## src/rtl/one_bit_predictor_if.sv

```systemverilog
// Fetch/resolve side bundle for the 1-bit branch predictor.
// The master drives lookup/training, and the slave returns the prediction and statistics.
interface one_bit_predictor_if #(
  parameter int ADDR_W = 3,
  parameter int CNT_W  = 8
);
  logic [ADDR_W-1:0] addr;
  logic              outcome;
  logic              update;
  logic              pred;
  logic              miss;
  logic [CNT_W-1:0]  branch_count;
  logic [CNT_W-1:0]  miss_count;

  modport master (
    output addr, outcome, update,
    input  pred, miss, branch_count, miss_count
  );

  modport slave (
    input  addr, outcome, update,
    output pred, miss, branch_count, miss_count
  );
endinterface

```

## src/rtl/one_bit_predictor.sv

```systemverilog
// 1-bit branch direction predictor: a table of last-outcome bits with a combinational lookup,
// a registered mispredict flag and saturating update/miss statistics.

module one_bit_predictor_entry #(
  parameter logic INIT_PRED = 1'b0
) (
  input  logic clk,
  input  logic init,
  input  logic we,
  input  logic d,
  output logic q
);
  always_ff @(posedge clk or posedge init) begin
    if (init)    q <= INIT_PRED;
    else if (we) q <= d;
  end
endmodule

module one_bit_predictor #(
  parameter int   ADDR_W    = 3,
  parameter int   CNT_W     = 8,
  parameter logic INIT_PRED = 1'b0
) (
  input  logic                 clk,
  input  logic                 init,
  one_bit_predictor_if.slave   bus
);
  localparam int DEPTH = 1 << ADDR_W;

  logic [DEPTH-1:0] tbl;
  logic [DEPTH-1:0] we;
  logic             cur;
  logic             mispred;
  logic             miss_q;
  logic [CNT_W-1:0] bcnt_q;
  logic [CNT_W-1:0] mcnt_q;

  // Exactly one entry is write-enabled per update, so the other entries never move.
  always_comb begin
    we = '0;
    for (int i = 0; i < DEPTH; i++)
      we[i] = bus.update && (bus.addr == ADDR_W'(i));
  end

  for (genvar gi = 0; gi < DEPTH; gi++) begin : g_entry
    one_bit_predictor_entry #(.INIT_PRED(INIT_PRED)) u_entry (
      .clk  (clk),
      .init (init),
      .we   (we[gi]),
      .d    (bus.outcome),
      .q    (tbl[gi])
    );
  end

  assign cur     = tbl[bus.addr];
  assign mispred = cur != bus.outcome;

  always_ff @(posedge clk or posedge init) begin
    if (init) begin
      miss_q <= 1'b0;
      bcnt_q <= '0;
      mcnt_q <= '0;
    end else begin
      miss_q <= bus.update && mispred;
      if (bus.update && (bcnt_q != '1))
        bcnt_q <= bcnt_q + 1'b1;
      if (bus.update && mispred && (mcnt_q != '1))
        mcnt_q <= mcnt_q + 1'b1;
    end
  end

  assign bus.pred         = cur;
  assign bus.miss         = miss_q;
  assign bus.branch_count = bcnt_q;
  assign bus.miss_count   = mcnt_q;
endmodule

```

## src/flat_wrapper.sv

```systemverilog
// flat-port wrapper written by rule: the top's interface ports become plain ports
module one_bit_predictor_flat 
#(
  parameter int   ADDR_W    = 3,
  parameter int   CNT_W     = 8,
  parameter logic INIT_PRED = 1'b0
)
  (clk, init, bus_addr, bus_outcome, bus_update, bus_pred, bus_miss, bus_branch_count, bus_miss_count);
  one_bit_predictor_if #(.ADDR_W(ADDR_W), .CNT_W(CNT_W)) bus_i ();
  input  logic clk;
  input  logic init;
  input wire logic [$bits(bus_i.addr)-1:0] bus_addr;
  input wire logic [$bits(bus_i.outcome)-1:0] bus_outcome;
  input wire logic [$bits(bus_i.update)-1:0] bus_update;
  output wire logic [$bits(bus_i.pred)-1:0] bus_pred;
  output wire logic [$bits(bus_i.miss)-1:0] bus_miss;
  output wire logic [$bits(bus_i.branch_count)-1:0] bus_branch_count;
  output wire logic [$bits(bus_i.miss_count)-1:0] bus_miss_count;
  assign bus_i.addr = bus_addr;
  assign bus_i.outcome = bus_outcome;
  assign bus_i.update = bus_update;
  assign bus_pred = bus_i.pred;
  assign bus_miss = bus_i.miss;
  assign bus_branch_count = bus_i.branch_count;
  assign bus_miss_count = bus_i.miss_count;
  one_bit_predictor #(.ADDR_W(ADDR_W), .CNT_W(CNT_W), .INIT_PRED(INIT_PRED)) u_core (.clk(clk), .init(init), .bus(bus_i));
endmodule
```

## config.mk

```make
export PLATFORM = ihp-sg13g2
export DESIGN_NAME = one_bit_predictor_flat
export DESIGN_NICKNAME = d
export VERILOG_FILES = /design/src/rtl/one_bit_predictor_if.sv /design/src/rtl/one_bit_predictor.sv /design/src/flat_wrapper.sv
export SDC_FILE = /design/constraint.sdc
export NUM_CORES = 1
export LEC_CHECK = 0
export ABC_AREA = 1
export ABC_CLOCK_PERIOD_IN_PS = 1130
export BUFFER_PORTS_ARGS = -buffer_cell sg13g2_buf_2
export CAP_MARGIN = 40
export CORE_AREA = 20 20 105 108
export CTS_CLUSTER_DIAMETER = 30
export DETAILED_ROUTE_END_ITERATION = 8
export DIE_AREA = 0 0 125 128
export PLACE_DENSITY = 0.66
export SYNTH_ARGS = -nofsm -noshare
export SYNTH_HDL_FRONTEND = slang
export SYNTH_SLANG_ARGS = --single-unit
```

## constraint.sdc

```tcl
create_clock -name clk -period 1.13 [get_ports clk]
set_clock_uncertainty 0.2 [all_clocks]
set_input_delay 0.226 -clock clk [delete_from_list [all_inputs] [get_ports clk]]
set_output_delay 0.226 -clock clk [all_outputs]
set_load 0.02 [all_outputs]
```

# After elaboration in Yosys (flattened, before gate mapping)

Index checks and enable logic that the tools add are counted.

Logic and storage cells: 38
Flip-flop bits (word level): 25
Bits of input ports: 7

Add/sub/neg operators: 2
Eq/ne operators: 10
Muxes and demuxes: 2
Reduce and logical (&&, ||, !) cells: 12
$lt $le $gt $ge: 1

Operators with widths:

| kind                                                       | count |
|---|---|
| adder 8 x 1 -> 8 bit, second input constant                | 2 |
| inequality test 8 bit, second input constant               | 2 |
| == test 3 bit, second input constant                       | 4 |
| logical AND 1 bit                                          | 11 |
| == test 3 x 2 -> 1 bit, second input constant              | 2 |
| less-than comparator 3 x 4 -> 1 bit, second input constant | 1 |
| binary-select mux 1 bit (select 3 bit)                     | 1 |
| == test 3 x 1 -> 1 bit, second input constant              | 1 |
| zero test 3 bit                                            | 1 |
| 2-to-1 mux 1 bit                                           | 1 |
| inequality test 1 bit                                      | 1 |

# Logic depth before layout (Yosys ltp)

Gate-level depths: netlist of the first run.

Depth in word-level cells: 5
Depth in mapped cells: 12

# Modules after synthesis

From an unflattened synthesis of the first run, not the netlist that was laid out.

Cell total of the unflattened synthesis: 172
Area total of the unflattened synthesis: 2583.7 µm²

Modules (own cells, without submodules):

| module                  | cells each | area each (µm²) | times used | seq. area each (µm²) |
|---|---|---|---|---|
| one_bit_predictor       | 124        | 1828.9          | 1          | 832.8 |
| one_bit_predictor_entry | 6          | 94.3            | 8          | 49.0 |

# Least setup slack after synthesis of the first run

No wires, ideal clock.

Path type: register -> register
From: reg u_core.mcnt_q[0] (netlist: u_core.bus.miss_count[0])
To: reg u_core.mcnt_q[0] (netlist: u_core.bus.miss_count[0])
Data required time: 0.811 ns
Path slack: -0.184 ns
Arrival time: 0.995 ns
Stages on the path, launching flop included: 11
Setup time: 0.119 ns
Path through: dfrbpq_1 nand2_2 nor2b_2 nand2_2 nor2b_2 nand2_2 nor2b_2 nand2_2 nand3_1 nand2_1 nand2_1

Longest elaborated chain between the ends: 2
Elaborated cells between the ends (all ways): 3

Ends and longest elaborated chain:

| what                                                                         | RTL line                | RTL |
|---|---|---|
| from (decl)                                                                  | one_bit_predictor.sv:36 | `logic [CNT_W-1:0] mcnt_q;` |
| from (signal assigned)                                                       | one_bit_predictor.sv:68 | `mcnt_q <= mcnt_q + 1'b1;` |
| parallel branches: the longest is 2 deep, another holds adder 8 x 1 -> 8 bit | -                       |  |

Parallel ways; which one is timed is not known.
A chain may end at the register's enable or synchronous reset.

# Worst setup path after layout of the first run

From: in bus_addr[1]
To: out bus_pred

Longest elaborated chain between the ends: 2

Ends and longest elaborated chain:

| what                                   | RTL line                | RTL |
|---|---|---|
| from (decl)                            | flat_wrapper.sv:12      | `input wire logic [$bits(bus_i.addr)-1:0] bus_addr;` |
| binary-select mux 1 bit (select 3 bit) | one_bit_predictor.sv:55 | `assign cur = tbl[bus.addr];` |
| 2-to-1 mux 1 bit (not written as such) | one_bit_predictor.sv:55 |  |
| to (decl)                              | flat_wrapper.sv:15      | `output wire logic [$bits(bus_i.pred)-1:0] bus_pred;` |

Every way passes these cells. The select of a mux whose other input is x is not followed.

==> metrics list, run 1 <==
- The flow ran to the end, but the final reports show violations.
- The checks that failed: setup timing.
- Total DRC errors in the routed layout: 0
- For this run, the slowest stage of the critical path takes 110 ps.
- The share of the Yosys chip area taken by registers is 0.506.
- Critical path endpoint category: output pin
* Cell Rows: 22
- Worst skew pair latency: 190 ps
* Residual antenna-violating net count after detailed routing: 0
* Crit path max fanout: 8
- When the netlist entered floorplanning its net count stood at between 150 and 200.
- H-tree depth: 2
- Achievable Freq: approximately 0.79 GHz
* Tightest hold margin: 94.7 ps
- Tapcells inserted: 0
* Count of non-filler cells in the finished layout: ~230
- The longest clock path from root to sink contains 2 buffers.
- Setup violations, final: 16
- Measured against its own limit, the worst slew margin works out to 0.930.
- Total Wirelength: approximately 4100 µm
- Placer Congestion: 0.477
- Worst-case setup slack after placement: -226 ps
- Mux contribution to synthesized area: 0
- For this run, the number of Yosys warnings is 1.
- Counting instances, the worst hold path has a depth of 2.
* Period minus WS final: between 1000 and 1500 ps
- Port-buffer cells: 24
- Traced cell by cell, the critical path runs through buf_2 -> inv_4 -> nand3_1 -> nand2_1 -> nor2b_2 -> nand2_2 -> nand2_2 -> buf_1 -> inv_2 -> buf_8.
- Type of element launching the critical path: input port
- Width of the chip: approximately 130 µm
- Cts bufs inserted: 5
- Final worst path period share: 1.12
* Initial core utilization: 0.344
- Worst-Margin Slew: around 180 ps
- Setup repair after global routing could not meet its margin everywhere.
* Worst EP required: roughly 700 ps
- First-pass GRT wire length: between 6000 and 7000 µm
- In this run, synthesis produced a sequential element count of 25.
* CTS tree: built
- Arrival time at the worst endpoint: between 800 and 900 ps
- After synthesis, the largest family of logic cells by area is simple AND/OR/NAND/NOR gates.
* Pin count of the biggest net entering global routing: 9
- Basic-gate share of the synthesized area counting and, or, nand and nor cells: 0.302
- The tree built by TritonCTS fans out to 25 sinks.
- Count of mapped cells out of synthesis: roughly 150
- The first routing iteration left between 40 and 50 violations.
* Vertical extent of the die: between 100 and 150 µm
- By startpoint and endpoint, the worst setup path is classified as input port to output pin.
- Power density over the cells: roughly 1000 nW/µm²
* Critical register-to-register path startpoint: u_core.g_entry[7].u_entry.q$_DFFE_PP0P_
- The final layout contains roughly 230 nets.
- The total overflow left after global routing is 0.
* Worst Reg-to-Reg Cells: 10
- Startpoint of the most critical setup path: bus_addr[1]
* Post-layout power: 3.01 mW
- Number of max-fanout violations in the final report: 0
* Number of distinct library cell variants in the gate-level netlist after synthesis: 22
* Number of hold violations in the final report: 0
* Placed Instances: 210
- In this run the static leakage power is 258 nW.
- XOR/XNOR share of the synthesized area: 0.0600
- Growth of design area from synthesis to finish: 27.8%
- Final WS setup: -136 ps
* Max-cap violations: 0
- Syn avg cell area: about 16 µm²
* Vias in the first global route: 1,201
- Clock-pin slew of the registers on the worst-case setup and hold paths: approximately 40 ps
* Detailed-route via count: about 1,100
- Among the stages of the critical path, the cell type that occurs most often is nand2_2.
- All-layer global routing usage: 0.0375
- Summed instance area of the synthesized netlist: approximately 2400 µm²
* N_diodes: 0
- For this design, the slowest cell found on the critical path is buf_2.
* Sum of net half-perimeters after detailed placement: 3230 µm
- The startpoint identified for the worst hold timing path is u_core.g_entry[1].u_entry.q$_DFFE_PP0P_.
- Detail-routed via count per cell: just over 5
- For this run, the share of the core covered by cells in the final layout is 0.440.
- The number of antenna violations at the first check in global routing was 0.
- After routing the design area is roughly 3100 µm².
- Compound-Gate Fraction of Synth Area: 0.0615
- Dividing the detail-routed wire length by the instance count gives about 18 µm.
- Initial DRT Pass Iterations: 4
- The die covers around 16,000 µm².
- Setup total negative slack on the finished layout was measured at -1170 ps.
- Once placement finished, the instance area stood at slightly below 3000 µm².
- In this run the count of I/O pins placed on the die edge is 25.
- Of the cells placed in the final design, the portion with a size suffix greater than 1 is 0.320.
* Clock tree root driver cell: buf_4
- Worst supply voltage drop on vdd: between 0.007 and 0.008 V
* Final count of pins violating max slew: 0
- Area of the core: around 7000 µm²
- The worst hold path belongs to the class flop to flop.
## cell type report
type / count / area [µm²]
sequential: 25 / 1240
timing repair buffer: 72 / 628
clock buffer: 5 / 72.6
multi-input combinational: 108 / 1060
clock inverter: 3 / 16.3
fill: 455 / 3930
inverter: 12 / 83.5
## path summary, 6_finish.rpt
path                                                            to  slack, ps
min in group asynchronous     u_core.bus.miss_count[5]$_DFFE_PP0P_        170
max in group asynchronous  u_core.g_entry[3].u_entry.q$_DFFE_PP0P_        370
min                        u_core.g_entry[1].u_entry.q$_DFFE_PP0P_         90
max                                                       bus_pred       -140
max reg2reg                   u_core.bus.miss_count[2]$_DFFE_PP0P_        -90
min reg2reg                u_core.g_entry[1].u_entry.q$_DFFE_PP0P_         90
## registers in the layout, indices dropped and copies added, names as in the netlist
register / flops
u_core.bus.branch_count: 8
u_core.bus.miss_count: 8
u_core.bus.miss: 1
u_core.g_entry.u_entry.q: 8
## critical path, delay by kind of cell
family                 cells  cell delay (ps)
buffers and inverters      5              320
and+or+nand+nor            5              270
## metal layers
| metal | routed length (µm) | GRT usage | vias up |
|---|---|---|---|
| Metal5 | 0 | 0 | - |
| Metal4 | 49 | 0 | 0 |
| Metal2 | 2310 | 0.0946 | 480 |
| Metal3 | 1760 | 0.0602 | 15 |
| Metal1 | - | - | 647 |
## cells by family (layout without fill, tap and decap cells)
family / after synthesis / in the layout
buf+inv: 14 / 92
simple gates: 83 / 83
flops: 25 / 25
compound gates: 15 / 15
xor+xnor: 10 / 10
## Yosys cell counts
library cell	count	share of area
nand2_2	9	0.041
nor3_1	4	0.015
inv_2	1	0.0030
dfrbpq_1	25	0.51
nor2b_1	4	0.015
o21ai_1	5	0.019
xor2_1	4	0.024
nor2_1	6	0.018
nand2b_1	3	0.011
a21o_1	2	0.011
buf_16	2	0.038
xnor2_1	6	0.036
nand2_1	30	0.090
nor3_2	1	0.0068
nor2b_2	5	0.026
inv_4	2	0.0090
a21oi_2	1	0.0060
and2_1	1	0.0038
inv_1	9	0.020
a21oi_1	7	0.026
nand3_1	19	0.071
nor2_2	1	0.0045
## power breakdown
part	switching, mW	internal, mW	total (mW)
sequential	0.112	1.59	1.70
combinational	0.489	0.453	0.942
clock	0.187	0.171	0.359
total	0.788	2.22	3.01
## what timing repair did
item,in CTS,in global routing
gates resized for setup,2,6
endpoints found under the setup margin,16,18
pin swaps,11,8
setup buffers,5,3
hold buffers,0,0
## placed cells by master, fill, tap and decap left out, types with 7 or more instances in the layout
cell type and instances:
nand2_1 27, nand2_2 12, dfrbpq_1 19, nor2b_2 7
nand3_1 19, inv_1 9, buf_1 41, buf_2 27
No activity file was read; power rests on OpenSTA's default activity.
==> run 2, diff against run 1 <==
Settings changed: CORE_AREA 20 20 105 108 to 20 20 96 99, DIE_AREA 0 0 125 128 to 0 0 116 119, PLACE_DENSITY 0.66 to 0.78.
==> metrics list, run 2 (same netlist as run 1, synthesis figures left out) <==
* CP Capture Point: bus_pred
* Cell leakage power: ~180 nW
- In this run, the number of DRC markers left after iteration 0 of detailed routing was 54.
- Routed WL per cell: 19.4 µm
* R2R setup slack: -110 ps
- Placer Congestion: approximately 0.48
- Cell with the largest stage delay on the worst path: dfrbpq_1
* Number of antenna violations at the first check in global routing: 0
- Registers take about 1200 µm².
- Outcome: finished with violations
- Type of the setup path with the least slack: flop to output pin
* Pin count of the biggest net entering global routing: 9
- Width of the chip: approximately 120 µm
- After global routing the overflow that remains totals 0.
* Placed Area: ~2900 µm²
* Filler cell count: 337
* Total routed wire length on the Metal2 layer: approximately 2600 µm
- The finished layout holds about 220 standard cells, fillers aside.
* Most used cells in the layout excluding fill and tap cells: buf_1 (40), nand2_1 (26), buf_2 (25)
- Vias in the first global route: approximately 1,200
* Period minus WS final: about 1300 ps
- Detailed-route via count: ~1,100
- Uppermost metal layer occupied by signal nets: Metal4
- The final count of hold timing violations came to 0.
- TritonCTS built the clock tree.
- The startpoint identified for the worst register-to-register timing path is u_core.g_entry[7].u_entry.q$_DFFE_PP0P_.
- The number of max-fanout violations in the final report was 0.
* Violations in the final reports: setup timing
- Power density over the cells: ~980 nW/µm²
- Arrival time at the worst endpoint: 850 ps
- Residual antenna-violating net count after detailed routing: 0
- Worst-Margin Slew: roughly 180 ps
- Dividing the final minimum period by the clock period gives 1.13.
- The number of pins exceeding their max-slew limit in the final report came to 0.
- In this run the count of I/O pins placed on the die edge is 25.
- From synthesis to final layout, the design area changed by 28.0%.
- Initial DRT Pass Iterations: 4
* Endpoint of the worst register-to-register path: u_core.bus.miss_count[4]$_DFFE_PP0P_
- First-pass GRT wire length: around 7000 µm
- N_diodes: 0
- Setup violations remaining at the end of the flow were counted as 15.
- Cell mode on critical path: nand2_2
- After detailed placement, the design holds a cell count of ~210.
* Type of element launching the critical path: flop
- STA puts the critical path data required time at around 700 ps.
* Critical path endpoint category: output pin
* Slew Limit Headroom: 0.928
- Cell Rows: 20
* CP Cell Sequence: nand3_1 -> nor2b_2 -> nand2_2 -> nand2_2 -> buf_1 -> inv_2 -> buf_8
- Crit path max fanout: 2
* Layout cell share with drive strength beyond 1: 0.321
- Clock tree root driver cell: buf_4
* Sum of net half-perimeters after detailed placement: between 3000 and 4000 µm
* Area of the core: approximately 5700 µm²
- H-tree depth: 2
- Total Wirelength: between 4000 and 5000 µm
- For this configuration, the core starts out at a cell density of 0.422.
* Cts bufs inserted: 5
* Vertical extent of the die: ~120 µm
- Final WS setup: -146 ps
- Most frequent standard cell in the layout excluding fill and tap cells: buf_1
- Max-cap violations in this run came to 0.
* Port-buffer cells: 24
* Total DRC errors in the routed layout: 0
- After clock tree synthesis, the clock-pin slew on the worst setup and hold paths is 40 ps.
- RSZ-0062 raised after global routing: yes
* Tapcells inserted: 0
- Metal4 routed wirelength: around 90 µm
- Tightest hold margin: 69.4 ps
* Metal3 routed wirelength: around 1600 µm
* Worst skew pair latency: around 190 ps
* Startpoint of the most critical setup path: u_core.g_entry[7].u_entry.q$_DFFE_PP0P_
* Worst min-delay path class: input port to flop
- Net count, final: 230
* Detail-routed via count per cell: 5.08
* Achievable Freq: between 0.7 and 0.8 GHz
- All-layer global routing usage: 0.0459
* Multi-input gate area: between 1000 and 1500 µm²
* Post-layout instance area: about 3100 µm²
- Worst Reg-to-Reg Cells: 10
* Summed negative setup slack over all endpoints: -1280 ps
- Clock sinks: 25
- Die Footprint: 13,800 µm²
- Buffers from clock root to sink, at most: 2
- Worst supply voltage drop on vdd: around 0.011 V
* Largest stage delay on the critical path: around 190 ps
## run 2: through the flow
stage / setup slack, ps / util / total power [mW]
after detailed placement: -297 / 0.503 / 2.65
after global placement: -238 / 0.503 / 2.62
after global routing: -215 / 0.540 / 3.21
after CTS: -158 / 0.536 / 3.05
after floorplan: -123 / - / 2.26
final: -146 / 0.540 / 3.04
## run 2: worst min-delay path by stage
stage,start,endpoint,slack [ps],cells after the start
6_report,bus_update,u_core.bus.branch_count[7]$_DFFE_PP0P_,70,2
5_1_grt,bus_update,u_core.bus.branch_count[7]$_DFFE_PP0P_,60,2
4_1_cts,bus_addr[1],u_core.g_entry[3].u_entry.q$_DFFE_PP0P_,60,3
3_5_place_dp,u_core.g_entry[3].u_entry.q$_DFFE_PP0P_,u_core.g_entry[3].u_entry.q$_DFFE_PP0P_,80,2
3_3_place_gp,u_core.g_entry[1].u_entry.q$_DFFE_PP0P_,u_core.g_entry[1].u_entry.q$_DFFE_PP0P_,80,2
2_1_floorplan,u_core.g_entry[1].u_entry.q$_DFFE_PP0P_,u_core.g_entry[1].u_entry.q$_DFFE_PP0P_,70,2
## run 2: power by group
part / total (mW) / internal (mW) / switching, mW
registers: 1.70 / 1.59 / 0.111
logic: 0.984 / 0.461 / 0.523
clock network: 0.356 / 0.171 / 0.184
## run 2: critical path: cells and delay by family (launching register included)
kind | cells | cell delay (ps)
flops | 1 | 190
simple gates | 4 | 300
buf+inv | 3 | 180
## run 2: cell type report
class / count / area share
Timing Repair Buffer: 71 / 0.204
Sequential cell: 25 / 0.399
Multi-Input combinational cell: 108 / 0.341
Clock inverter: 3 / 0.00528
Clock buffer: 5 / 0.0234
Inverter: 12 / 0.0270
## run 2: routing by layer
metal | vias up | GRT usage
Metal4 | 0 | 0
Metal3 | 14 | 0.0624
Metal2 | 474 | 0.131
Metal5 | - | 0
Metal1 | 650 | -
## run 2: what timing repair did
| action | 4_1_cts | 5_1_grt |
|---|---|---|
| setup endpoints to repair | 16 | 16 |
| pin swaps | 12 | 3 |
| resized for setup | 3 | 6 |
| setup buffers | 11 | 0 |
| hold buffers | 0 | 0 |
